**config.mk**
```make
export PLATFORM = asap7
export DESIGN_NAME = decode_stage
export DESIGN_NICKNAME = d
export VERILOG_FILES = /design/src/rtl/decode_stage.sv
export SDC_FILE = /design/constraint.sdc
export NUM_CORES = 1
export LEC_CHECK = 0
export BUFFER_PORTS_ARGS = -buffer_cell BUFx3_ASAP7_75t_R
export CAP_MARGIN = 10
export CORE_UTILIZATION = 47
export CORNER = BC
export DETAILED_ROUTE_END_ITERATION = 10
export HOLD_SLACK_MARGIN = 8.0
export PLACE_DENSITY = 0.75
export SKIP_LAST_GASP = 1
export SYNTH_ARGS = -nofsm -noshare
export SYNTH_HDL_FRONTEND = slang
export SYNTH_SLANG_ARGS = --single-unit
export TNS_END_PERCENT = 100
```
**constraint.sdc**
```tcl
# times in ps, capacitances in fF
create_clock -name clk -period 190 [get_ports clk]
set_input_delay 0 -clock clk [delete_from_list [all_inputs] [get_ports clk]]
set_output_delay 0 -clock clk [all_outputs]
set_load 5 [all_outputs]
```
**src/rtl/decode_stage.sv**
```systemverilog
`default_nettype none
// ============================================================================
// Module   : decode_stage
// Purpose  : Registered RV32I/RV64I decode stage with valid/ready handshake,
//            one-entry skid buffer and flush. Optional illegal-instruction
//            detection is enabled by defining DECODE_ILLEGAL_DETECT_EN.
// Revision : 1.0 - initial release
// ============================================================================
module decode_stage #(
    parameter int  N               = 32,
    parameter int  REG_W           = 5,
    localparam int ALU_FUNCT_WIDTH = 4
) (
    input  logic                       clk,
    input  logic                       rst,
    input  logic                       flush,
    input  logic                       in_valid,
    output logic                       in_ready,
    input  logic [31:0]                in_instr,
    input  logic [N-1:0]               in_pc,
    output logic                       out_valid,
    input  logic                       out_ready,
    output logic [N-1:0]               out_pc,
    output logic [ALU_FUNCT_WIDTH-1:0] alu_funct,
    output logic [REG_W-1:0]           rs1,
    output logic [REG_W-1:0]           rs2,
    output logic [REG_W-1:0]           rd,
    output logic [N-1:0]               immed,
    output logic                       alu_src_imm,
    output logic                       reg_write,
    output logic                       is_load,
    output logic                       is_store,
    output logic                       is_branch,
    output logic                       is_jal,
    output logic                       is_jalr,
    output logic                       is_lui,
    output logic                       is_auipc,
    output logic                       illegal,
    output logic [7:0]                 illegal_count
);

    localparam logic [ALU_FUNCT_WIDTH-1:0] ALU_FUNCT_ADD  = 4'd0;
    localparam logic [ALU_FUNCT_WIDTH-1:0] ALU_FUNCT_SUB  = 4'd1;
    localparam logic [ALU_FUNCT_WIDTH-1:0] ALU_FUNCT_AND  = 4'd2;
    localparam logic [ALU_FUNCT_WIDTH-1:0] ALU_FUNCT_OR   = 4'd3;
    localparam logic [ALU_FUNCT_WIDTH-1:0] ALU_FUNCT_XOR  = 4'd4;
    localparam logic [ALU_FUNCT_WIDTH-1:0] ALU_FUNCT_SLT  = 4'd5;
    localparam logic [ALU_FUNCT_WIDTH-1:0] ALU_FUNCT_SLTU = 4'd6;
    localparam logic [ALU_FUNCT_WIDTH-1:0] ALU_FUNCT_SLL  = 4'd7;
    localparam logic [ALU_FUNCT_WIDTH-1:0] ALU_FUNCT_SRL  = 4'd8;
    localparam logic [ALU_FUNCT_WIDTH-1:0] ALU_FUNCT_SRA  = 4'd9;

    localparam logic [6:0] OPCODE_LUI     = 7'b0110111;
    localparam logic [6:0] OPCODE_AUIPC   = 7'b0010111;
    localparam logic [6:0] OPCODE_JAL     = 7'b1101111;
    localparam logic [6:0] OPCODE_JALR    = 7'b1100111;
    localparam logic [6:0] OPCODE_BRANCH  = 7'b1100011;
    localparam logic [6:0] OPCODE_LOAD    = 7'b0000011;
    localparam logic [6:0] OPCODE_STORE   = 7'b0100011;
    localparam logic [6:0] OPCODE_ALU_IMM = 7'b0010011;
    localparam logic [6:0] OPCODE_ALU_REG = 7'b0110011;

    localparam logic [2:0] FUNCT3_ADD  = 3'b000;
    localparam logic [2:0] FUNCT3_SLL  = 3'b001;
    localparam logic [2:0] FUNCT3_SLT  = 3'b010;
    localparam logic [2:0] FUNCT3_SLTU = 3'b011;
    localparam logic [2:0] FUNCT3_XOR  = 3'b100;
    localparam logic [2:0] FUNCT3_SRL  = 3'b101;
    localparam logic [2:0] FUNCT3_OR   = 3'b110;
    localparam logic [2:0] FUNCT3_AND  = 3'b111;

    localparam logic [6:0] FUNCT7_BASE = 7'b0000000;
    localparam logic [6:0] FUNCT7_ALT1 = 7'b0100000;

    localparam int SHAMT_W = $clog2(N);

    typedef struct packed {
        logic [N-1:0]               pc;
        logic [ALU_FUNCT_WIDTH-1:0] alu_funct;
        logic [REG_W-1:0]           rs1;
        logic [REG_W-1:0]           rs2;
        logic [REG_W-1:0]           rd;
        logic [N-1:0]               immed;
        logic                       alu_src_imm;
        logic                       reg_write;
        logic                       is_load;
        logic                       is_store;
        logic                       is_branch;
        logic                       is_jal;
        logic                       is_jalr;
        logic                       is_lui;
        logic                       is_auipc;
`ifdef DECODE_ILLEGAL_DETECT_EN
        logic                       illegal;
`endif
    } dec_t;

    logic [6:0]  opcode;
    logic [2:0]  funct3;
    logic [6:0]  funct7;
    logic [6:0]  funct7_eff;
    logic        is_alu_reg;
    logic        is_alu_imm;
    logic        is_shift_imm;
    logic [31:0] imm32;
    dec_t        dec;

    assign opcode       = in_instr[6:0];
    assign funct3       = in_instr[14:12];
    assign funct7       = in_instr[31:25];
    assign is_alu_reg   = (opcode == OPCODE_ALU_REG);
    assign is_alu_imm   = (opcode == OPCODE_ALU_IMM);
    assign is_shift_imm = is_alu_imm && (funct3 == FUNCT3_SLL || funct3 == FUNCT3_SRL);
    // RV64 shift-immediates use instr[25] as the sixth shamt bit
    assign funct7_eff   = (N == 64 && is_alu_imm) ? {funct7[6:1], 1'b0} : funct7;

    always_comb begin
        dec           = '0;
        dec.pc        = in_pc;
        dec.rs1       = REG_W'(in_instr[19:15]);
        dec.rs2       = REG_W'(in_instr[24:20]);
        dec.rd        = REG_W'(in_instr[11:7]);
        dec.alu_funct = ALU_FUNCT_ADD;
        if (is_alu_reg || is_alu_imm) begin
            case (funct3)
                FUNCT3_ADD:  dec.alu_funct = (is_alu_reg && funct7 == FUNCT7_ALT1) ? ALU_FUNCT_SUB
                                                                                   : ALU_FUNCT_ADD;
                FUNCT3_SLL:  dec.alu_funct = ALU_FUNCT_SLL;
                FUNCT3_SLT:  dec.alu_funct = ALU_FUNCT_SLT;
                FUNCT3_SLTU: dec.alu_funct = ALU_FUNCT_SLTU;
                FUNCT3_XOR:  dec.alu_funct = ALU_FUNCT_XOR;
                FUNCT3_SRL:  begin
                    if (funct7_eff == FUNCT7_BASE)      dec.alu_funct = ALU_FUNCT_SRL;
                    else if (funct7_eff == FUNCT7_ALT1) dec.alu_funct = ALU_FUNCT_SRA;
                end
                FUNCT3_OR:   dec.alu_funct = ALU_FUNCT_OR;
                FUNCT3_AND:  dec.alu_funct = ALU_FUNCT_AND;
            endcase
            if (is_alu_reg && funct7 != FUNCT7_BASE && funct7 != FUNCT7_ALT1)
                dec.alu_funct = ALU_FUNCT_ADD;
        end

        case (opcode)
            OPCODE_ALU_IMM, OPCODE_LOAD, OPCODE_JALR:
                imm32 = {{20{in_instr[31]}}, in_instr[31:20]};
            OPCODE_STORE:
                imm32 = {{20{in_instr[31]}}, in_instr[31:25], in_instr[11:7]};
            OPCODE_BRANCH:
                imm32 = {{20{in_instr[31]}}, in_instr[7], in_instr[30:25], in_instr[11:8], 1'b0};
            OPCODE_LUI, OPCODE_AUIPC:
                imm32 = {in_instr[31:12], 12'b0};
            OPCODE_JAL:
                imm32 = {{12{in_instr[31]}}, in_instr[19:12], in_instr[20], in_instr[30:21], 1'b0};
            default:
                imm32 = '0;
        endcase
        dec.immed = is_shift_imm ? N'(in_instr[20 +: SHAMT_W]) : N'($signed(imm32));

        dec.is_load     = (opcode == OPCODE_LOAD);
        dec.is_store    = (opcode == OPCODE_STORE);
        dec.is_branch   = (opcode == OPCODE_BRANCH);
        dec.is_jal      = (opcode == OPCODE_JAL);
        dec.is_jalr     = (opcode == OPCODE_JALR);
        dec.is_lui      = (opcode == OPCODE_LUI);
        dec.is_auipc    = (opcode == OPCODE_AUIPC);
        dec.alu_src_imm = !(is_alu_reg || dec.is_branch);
        dec.reg_write   = (is_alu_reg || is_alu_imm || dec.is_load || dec.is_lui || dec.is_auipc
                           || dec.is_jal || dec.is_jalr) && (in_instr[11:7] != 5'd0);

`ifdef DECODE_ILLEGAL_DETECT_EN
        dec.illegal = !(opcode inside {OPCODE_LUI, OPCODE_AUIPC, OPCODE_JAL, OPCODE_JALR,
                                       OPCODE_BRANCH, OPCODE_LOAD, OPCODE_STORE,
                                       OPCODE_ALU_IMM, OPCODE_ALU_REG})
                   || (is_alu_reg && funct7 != FUNCT7_BASE && funct7 != FUNCT7_ALT1)
                   || (is_alu_reg && funct7 == FUNCT7_ALT1
                       && funct3 != FUNCT3_ADD && funct3 != FUNCT3_SRL)
                   || (is_shift_imm && funct3 == FUNCT3_SLL && funct7_eff != FUNCT7_BASE)
                   || (is_shift_imm && funct3 == FUNCT3_SRL
                       && funct7_eff != FUNCT7_BASE && funct7_eff != FUNCT7_ALT1);
        if (dec.illegal) begin
            dec.reg_write = 1'b0;
            dec.is_load   = 1'b0;
            dec.is_store  = 1'b0;
        end
`endif
    end

    logic in_ready_q,   in_ready_d;
    logic out_valid_q,  out_valid_d;
    logic skid_valid_q, skid_valid_d;
    dec_t out_q,        out_d;
    dec_t skid_q,       skid_d;
    logic accept;

    assign accept = in_valid && in_ready_q && !flush;

    always_comb begin
        out_valid_d  = out_valid_q;
        skid_valid_d = skid_valid_q;
        out_d        = out_q;
        skid_d       = skid_q;
        if (flush) begin
            out_valid_d  = 1'b0;
            skid_valid_d = 1'b0;
        end else if (!out_valid_q || out_ready) begin
            if (skid_valid_q) begin
                out_d        = skid_q;
                out_valid_d  = 1'b1;
                skid_valid_d = accept;
                if (accept) skid_d = dec;
            end else begin
                out_valid_d = accept;
                if (accept) out_d = dec;
            end
        end else if (accept) begin
            // in_ready_q guarantees the skid slot is free here
            skid_d       = dec;
            skid_valid_d = 1'b1;
        end
        in_ready_d = !skid_valid_d;
    end

`ifdef DECODE_ILLEGAL_DETECT_EN
    logic [7:0] illegal_count_q, illegal_count_d;

    always_comb begin
        illegal_count_d = illegal_count_q;
        if (out_valid_q && out_ready && out_q.illegal && illegal_count_q != 8'hFF)
            illegal_count_d = illegal_count_q + 8'd1;
    end

    always_ff @(posedge clk) begin
        if (rst) illegal_count_q <= '0;
        else     illegal_count_q <= illegal_count_d;
    end

    assign illegal       = out_q.illegal;
    assign illegal_count = illegal_count_q;
`else
    assign illegal       = 1'b0;
    assign illegal_count = 8'd0;
`endif

    always_ff @(posedge clk) begin
        if (rst) begin
            in_ready_q   <= 1'b1;
            out_valid_q  <= 1'b0;
            skid_valid_q <= 1'b0;
            out_q        <= '0;
            skid_q       <= '0;
        end else begin
            in_ready_q   <= in_ready_d;
            out_valid_q  <= out_valid_d;
            skid_valid_q <= skid_valid_d;
            out_q        <= out_d;
            skid_q       <= skid_d;
        end
    end

    assign in_ready    = in_ready_q;
    assign out_valid   = out_valid_q;
    assign out_pc      = out_q.pc;
    assign alu_funct   = out_q.alu_funct;
    assign rs1         = out_q.rs1;
    assign rs2         = out_q.rs2;
    assign rd          = out_q.rd;
    assign immed       = out_q.immed;
    assign alu_src_imm = out_q.alu_src_imm;
    assign reg_write   = out_q.reg_write;
    assign is_load     = out_q.is_load;
    assign is_store    = out_q.is_store;
    assign is_branch   = out_q.is_branch;
    assign is_jal      = out_q.is_jal;
    assign is_jalr     = out_q.is_jalr;
    assign is_lui      = out_q.is_lui;
    assign is_auipc    = out_q.is_auipc;

endmodule
`default_nettype wire

```
==> Yosys cells after proc, flatten, opt, wreduce, memory -nomap -nowiden <==
Cells that the tools add are included.
{ "totals": {"word_cells": 101, "reg_bits": 187, "inputBits": 69, "out_inout_bits": 103} }
{ "classes": {"n_mux": 18, "n_reduce_logical": 30, "eq_ne": 19, "n_bitwise": 1} }
{ "op_table": {"columns": ["cell", "count"], "rows": [
  ["$mux W92", 5],
  ["$pmux W32 S5", 1],
  ["$mux W32", 1],
  ["$pmux W4 S8", 1],
  ["$eq A7 B6 Y1 const B", 4],
  ["$eq A7 B7 Y1 const B", 3],
  ["$mux W4", 4],
  ["$eq A7 B5 Y1 const B", 2],
  ["$eq A3 B3 Y1 const B", 4],
  ["$logic_or A1 B1 Y1", 9],
  ["$eq A7 B2 Y1 const B", 1],
  ["$logic_and A1 B1 Y1", 7],
  ["$logic_not A7 Y1", 1],
  ["$ne A7 B6 Y1 const B", 1],
  ["$reduce_bool A7 Y1", 1],
  ["$eq A3 B2 Y1 const B", 2],
  ["$mux W1", 6],
  ["$reduce_bool A5 Y1", 1],
  ["$logic_not A1 Y1", 4],
  ["$reduce_or A2 Y1", 2],
  ["$eq A3 B1 Y1 const B", 1],
  ["$logic_not A3 Y1", 1],
  ["$reduce_and A3 Y1", 1],
  ["$reduce_or A3 Y1", 1],
  ["other kinds (4)", 4]
]} }

==> Logic depth before layout (Yosys ltp) <==
Gate-level depths: netlist of the first run.
{ "depth": {"depth_word": 11, "ltp_mapped": 8, "ltp_nobuf": 5} }

==> Worst setup path after synthesis of the first run <==
No wires, ideal clock.
{ "synth_timing": {"kind": "reg2reg", "from": "register skid_valid_q", "to": "register skid_q[7] (netlist bit)", "required_ps": 175.0, "period_less_slack_ps": 189.6, "stages_incl_launch_ff": 9, "slack_ps": 0.4, "path_buffers": 3, "t_arrival_ps": 174.5, "setup_ps": 15.0, "path_cell_list": "DFFHQNx1 > BUFx2 > OAI21x1 > AND4x1 > BUFx2 > BUFx3 > NAND2x1 > OAI22x1 > AND2x2"} }
{ "synth_via": {"elab_chain_len": 2} }
{ "synth_rtl": {"columns": ["item", "line_no", "rtl"], "rows": [
  ["start: declaration", "190", "logic skid_valid_q, skid_valid_d;"],
  ["start signal: assignment", "254", "skid_valid_q <= skid_valid_d;"],
  ["$ne A2 B2 Y1 (no line)", null, null],
  ["$reduce_and A2 Y1 (no line)", null, null],
  ["end signal: assignment", "256", "skid_q <= skid_d;"],
  ["end: declaration", "192", "dec_t skid_q, skid_d;"]
]} }
Every way passes these cells.
A chain may end at the register's enable or synchronous reset.

==> Final worst setup path of the first run <==
{ "layout_timing": {"from": "register skid_valid_q", "to": "register out_q (netlist bit immed[28])"} }
{ "layout_via": {"elab_chain_len": 2, "word_cells_on_any_way": 3, "classes_between": "mux (1); reduce/logical (2)"} }
{ "layout_rtl": {"columns": ["item", "line_no", "rtl"], "rows": [
  ["$reduce_bool A2 Y1 (no line)", null, null],
  ["$reduce_and A3 Y1 (no line)", null, null],
  ["end signal: assignment", "255", "out_q <= out_d;"],
  ["end: declaration", "191", "dec_t out_q, out_d;"]
]} }
Several ways; a longest one is shown, not always the timed one.

==> results_dict.tcl, run 1 <==
set metrics [dict create \
    outcome "complete, but fails checks" \
    failed_checks "setup timing" \
    min_to "immed[11]" \
    gpl.final_weighted_congestion 0.549 \
    grt_use_total_pct 11.2 \
    worst_hold_path_type "input pin to register" \
    critical_path.endpoint_type "register" \
    tritoncts "done" \
    cp_max_fo 51 \
    critPathRequiredTime_ps 241 \
    post_route_cells_drive_above_1_share_pct 55.3 \
    first_global_vias 10600 \
    synth_comb_area_leader "compound AO/OA/AOI/OAI gates" \
    r2r_slack_ps -6 \
    dr_total_vias 11500 \
    timing.slew.headroom_pct 30.6 \
    final.setup_skew_ps 4.83 \
    critical_path.reg2reg.endpoint "immed[28]" \
    hp-start "in_instr[31]" \
    crit_path_cell_trace "BUFx8 -> OA211x2 -> AOI211x1" \
    yosysWarningCount 1 \
    ratio_of_final_minimum_period_to_clock_period_pct 103 \
    yosys.cell_count.top_type "DFFHQNx1" \
    cts-root-buf "BUFx4" \
    post_synth_most_frequent_cells "DFFHQNx1 (187), NAND2x1 (139), OA211x2 (139), INVx1 (109), BUFx2 (91)" \
    initial_utilization_pct 47.8 \
    postRouteAntennaNets 0 \
    netlist_cell_types 42 \
    wl_per_cell_um 2.15 \
    areaGrowthSynthToFinish_pct 36.1 \
    core_sq_um 283 \
    timing.hold.worst_path_depth 6 \
    final.min_clock_period_ps 196 \
    tritoncts_buffers 17 \
    cts-root-to-sink-buffers 2 \
    synth-seq-area-share_pct 40.3 \
    grt_start_max_net_pins 71 \
    clock_sink_count 187 \
    die_h_um 19.0 \
    vias_per_cell 7.19 \
    pre_cts_slack_ps -1.67 \
    synthesis.instances 1000 \
    instances_no_fill 1604 \
    yosys.area_share.xor_xnor_pct 0.119 \
    synthDominantCellAreaShare_pct 40.3 \
    hpwlAfterDp_mm 2.03 \
    timing_worst_setup_path_type "register to register" \
    synthesis.area_per_instance_sq_um 0.135 \
    cts_htree_levels 4 \
    final_setup_violating_endpoints 13 \
    postSynth.asyncResetShare_pct 0 \
    timing.hold.ws_ps 10.2 \
    fp-row-count 62 \
    yosys.area_share.adder_pct 0 \
    io_buffer_count 162 \
    design.die.area_sq_um 360 \
    finalWorstSetupSlack_ps -6.41 \
    global_route_wire_length_before_repair_mm 5.30 \
    die_w_um 19.0 \
    setup.worst_path.start_class "register" \
    drt_pass1_iterations 4 \
    synth_top_cell_by_area "DFFHQNx1" \
    drt-initial-drc-count 255 \
    worstPathArrival_ps 248 \
    design.final.nets 1536 \
    diodes 0 \
    global_route.overflow_total 0 \
    max_slew.worst_pin.slew_ps 222 \
    power_density_cells_nw_per_um2 20500 \
    yosys_register_bits 187 \
    hold_viol_final 0 \
    syn-cell-area_sq_um 135 \
    fmax_mhz 5090 \
    worst-r2r-cell-count 3 \
    placed_insts 1235 \
    remaining_drc_errors 0 \
    clk-insertion-delay-late_ps 65 \
    rr_startpoint "skid_valid_q" \
    finalSetupTns_ps -50.8 \
    ys_dominant_reg_cell "DFFHQNx1" \
    leakagePower_uw 0.118 \
    cts.clk_slew.worst_paths_ps 15 \
    yosys.area_share.simple_pct 17.0 \
    grt_setup_unrepaired "yes" \
    complex_gate_fraction_of_the_synthesized_area_pct 32.8 \
    ys_top_cells_by_area "DFFHQNx1 (40%), OA211x2 (12%), AOI211x1 (9.6%)" \
    critical_path.slowest_cell "OA211x2" \
    drv_cap 0 \
    finalMaxSlewViolations 0 \
    longest_individual_stage_delay_on_the_worst_path_ps 62 \
    detail_route.wirelength_mm 3.45 \
    finalInstanceArea_sq_um 184 \
    floorplan.io_pins 172 \
    postPlaceCellArea_sq_um 151 \
    peakVddDrop_v 0.00717 \
]
sequential cells by signal, summed over array words and instances (netlist names):
signal,count
alu_funct,4
alu_src_imm,1
immed,32
in_ready,1
is_auipc,1
is_branch,1
is_jal,1
is_jalr,1
is_load,1
is_lui,1
is_store,1
out_pc,32
out_valid,1
rd,5
reg_write,1
rs1,5
rs2,5
skid_q,92
skid_valid_q,1
critical path: cells and delay by family (launching register included):
| family | cells | cell delay, ps |
|---|---|---|
| DFF | 1 | 54 |
| AOI/OAI and AO/OA | 2 | 78 |
| buffers and inverters | 1 | 32 |
cell type report:
| cell class | instances | area, sq um |
|---|---|---|
| Clock inverter | 10 | 2.16 |
| Multi-Input combinational cell | 595 | 68.0 |
| Inverter | 112 | 5.02 |
| Sequential cell | 187 | 54.6 |
| Tie cell | 9 | 0.394 |
| Fill cell | 1269 | 98.9 |
| Clock buffer | 22 | 5.23 |
| Tap cell | 124 | 3.62 |
| Timing Repair Buffer | 545 | 45.1 |
per-stage QoR:
step	utilization, %	power (uW)
2_1_floorplan	-	1990
3_3_place_gp	53.3	2160
3_5_place_dp	53.3	2160
4_1_cts	63.0	3730
5_1_grt	65.1	3840
6_report	65.1	3770
power breakdown:
group / leakage [uW] / switching [uW] / internal, uW
clock network: 0.00612 / 663 / 838
logic: 0.0811 / 338 / 332
registers: 0.0306 / 37.8 / 1560
worst max path at each step:
| stage | from | to | cells after the start |
|---|---|---|---|
| floorplan | skid_valid_q | skid_q[7] | 8 |
| global placement | skid_valid_q | out_pc[5] | 6 |
| detailed placement | skid_valid_q | out_pc[13] | 6 |
| CTS | skid_valid_q | skid_q[39] | 6 |
| global route | skid_valid_q | immed[28] | 3 |
| finish | skid_valid_q | immed[28] | 3 |
what timing repair did:
item                                    in CTS  in global routing
setup buffers                                6                  3
endpoints found under the setup margin      64                 91
pin swaps                                   20                 13
hold endpoints to repair                   185                 69
cloned                                       5                  0
hold buffers                               258                 66
resized for setup                           18                 11
placed cells by master, fill, tap and decap left out, types with 4 or more instances in the layout:
cell	count
NOR2x1	23
AOI211x1	74
NAND2x2	4
INVx1	107
OA211x2	139
AOI221x1	10
OAI21x1	18
DFFHQNx1	186
BUFx3	187
NAND2x1	135
BUFx10	17
OR4x1	4
AND5x1	6
OA21x2	59
AO21x1	24
AND2x2	14
BUFx24	4
OR3x1	8
BUFx2	324
AND3x1	20
TIELOx1	9
AOI21x1	5
BUFx6f	26
AO32x1	4
BUFx4f	4
AOI22x1	4
AND4x1	19
cell families (layout without fill, tap and decap cells):
logic type / count (synthesis) / count (layout)
xor gates and xnor gates: 1 / 1
and+or+nand+nor: 249 / 249
other: 1 / 9
DFF: 187 / 187
AOI/OAI and AO/OA: 345 / 345
buffers and inverters: 217 / 689
per-layer routing:
| layer | routed length (um) | track usage, % |
|---|---|---|
| M2 | 1280 | 25.3 |
| M5 | 82 | 2.21 |
| M3 | 1750 | 23.5 |
| M6 | 0 | 0 |
| M7 | 0 | 0 |
| M4 | 339 | 3.04 |
Note: power is estimated with default switching activity, not from simulation.
==> inputs of run 2 (changes only) <==
Settings changed: PLACE_DENSITY 0.75 to 0.81.
==> results_dict.tcl, run 2 (synthesis gave the netlist of run 1 again) <==
set metrics [dict create \
    outcome "complete, but fails checks" \
    failed_checks "setup timing" \
    cts.clk_slew.worst_paths_ps 13 \
    initial_utilization_pct 47.8 \
    rr_startpoint "skid_valid_q" \
    clk-insertion-delay-late_ps 64 \
    postRouteAntennaNets 0 \
    layout_common_cells "BUFx2 (325), BUFx3 (188), DFFHQNx1 (185)" \
    clock_power_share_pct 37.2 \
    max_ffs_per_register 92 \
    tritoncts_buffers 17 \
    cts-root-to-sink-buffers 2 \
    final_core_utilization_pct 64.1 \
    die_h_um 19.0 \
    worstPathArrival_ps 243 \
    gpl.final_weighted_congestion 0.557 \
    cp_max_fo 50 \
    timing.hold.worst_path_depth 6 \
    drv_cap 0 \
    worst-r2r-cell-count 4 \
    floorplan.io_pins 172 \
    design.final.nets 1528 \
    detail_route.wirelength_mm 3.51 \
    leakagePower_uw 0.115 \
    vias_per_cell 7.28 \
    drt-initial-drc-count 269 \
    critical_path.endpoint_type "register" \
    instances_no_fill 1595 \
    power_density_cells_nw_per_um2 19900 \
    finalWorstSetupSlack_ps -3.83 \
    fmax_mhz 5160 \
    min_to "immed[11]" \
    timing_worst_setup_path_type "register to register" \
    timing.slew.headroom_pct 67.1 \
    cell_internal_pwr_uw 2620 \
    wl_per_cell_um 2.20 \
    dr_total_vias 11600 \
    switching_share_pct 27.3 \
    design.die.area_sq_um 360 \
    hpwlAfterDp_mm 2.04 \
    final.setup_skew_ps 3.32 \
    placed_insts 1235 \
    hold_viol_final 0 \
    cts_htree_levels 4 \
    cts-root-buf "BUFx4" \
    global_route.overflow_total 0 \
    max_slew.worst_pin.slew_ps 105 \
    clock_sink_count 187 \
    core_sq_um 283 \
    fp-row-count 62 \
    worst_hold_path_type "input pin to register" \
    n_fill_cell 1239 \
    grt_setup_unrepaired "yes" \
    final_setup_violating_endpoints 8 \
    tritoncts "done" \
    power.sequential.fraction_pct 44.3 \
    peakVddDrop_v 0.00701 \
    die_w_um 19.0 \
    post_route_cells_drive_above_1_share_pct 54.8 \
    grt_start_max_net_pins 65 \
    hp-start "in_instr[31]" \
    power.combinational.fraction_pct 18.5 \
    grt_use_total_pct 11.0 \
    finalMaxSlewViolations 0 \
    total_switching_power_uw 985 \
    areaGrowthSynthToFinish_pct 34.1 \
    final.min_clock_period_ps 194 \
    drt_pass1_iterations 4 \
    io_buffer_count 162 \
    remaining_drc_errors 0 \
    critical_path.reg2reg.endpoint "is_jal" \
    top_register "skid_q" \
    global_route_wire_length_before_repair_mm 5.23 \
    first_global_vias 10300 \
    setup.worst_path.start_class "register" \
    ratio_of_final_minimum_period_to_clock_period_pct 102 \
    diodes 0 \
    critPathRequiredTime_ps 240 \
    finalSetupTns_ps -12.8 \
    layout_commonest_cell "BUFx2" \
    r2r_slack_ps -4 \
]
==> run 2: cell types whose count changed in the layout (fill, tap and decap cells not counted), moves of 2 or more <==
cell / change
BUFx6f: -9
INVx6: +3
NAND2x1: +3
NAND2x2: -3
BUFx12f: +2
BUFx24: -2
CKINVDCx8: -2
INVx5: -2
==> run 2: repair_timing <==
action,4_1_cts,5_1_grt
endpoints found under the setup margin,43,71
gates resized for setup,3,16
pin swaps,1,7
setup buffers,0,5
hold buffers,254,70
hold endpoints to repair,185,67
gates cloned,0,2
==> run 2: metrics by stage <==
stage / power, uW / worst slack [ps] / area (sq um) / hold WS [ps]
5_1_grt: 3680 / -4.48 / 181 / 8.07
3_5_place_dp: 2160 / -2.07 / 151 / 22.7
4_1_cts: 3560 / -1.46 / 175 / -31.4
6_report: 3610 / -3.83 / 181 / 10.1
3_3_place_gp: 2160 / 0.0477 / 151 / 22.5
2_1_floorplan: 1990 / 0.433 / 136 / 6.43
==> run 2: power by group through the flow <==
stage / clock [uW] / combinational (uW) / sequential, uW
after global placement: 0 / 510 / 1650
after global routing: 1390 / 690 / 1600
after floorplan: 0 / 347 / 1640
after detailed placement: 0 / 513 / 1650
after CTS: 1350 / 619 / 1600
final: 1340 / 666 / 1600
==> run 2: per-layer routing <==
metal / global-route usage (%) / routed length (um) / up-vias
M1: - / - / 4415
M4: 3.19 / 374 / 103
M2: 25.1 / 1250 / 6254
M6: 0 / 0 / 0
M7: 0 / 0 / -
M5: 2.30 / 82 / 0
M3: 22.9 / 1800 / 844
==> run 2: how the worst max path moves through the flow <==
stage	to	cells after the start	startpoint	slack, ps
after floorplan	skid_q[7]	8	skid_valid_q	0.4
after global placement	out_pc[8]	6	skid_valid_q	0.05
after detailed placement	out_pc[9]	6	skid_valid_q	-2
after CTS	out_pc[31]	6	skid_valid_q	-1
after global routing	rs1[0]	5	skid_valid_q	-4
final	is_jal	4	skid_valid_q	-4
==> run 2: layout make-up <==
cell class | instances | area, sq um | share of cell area (%)
Inverter | 112 | 5.02 | 2.76
Sequential cell | 187 | 54.6 | 30.1
Clock inverter | 8 | 1.24 | 0.683
Timing Repair Buffer | 536 | 43.9 | 24.2
Tie cell | 9 | 0.394 | 0.217
Clock buffer | 23 | 4.78 | 2.64
Multi-Input combinational cell | 596 | 67.9 | 37.4
Tap cell | 124 | 3.62 | 1.99
==> run 2: critical path: stages (launching register included) <==
cell	delay (ps)
DFFHQNx3	55
BUFx3	19
BUFx5	27
OA211x2	43
AOI211x1	11
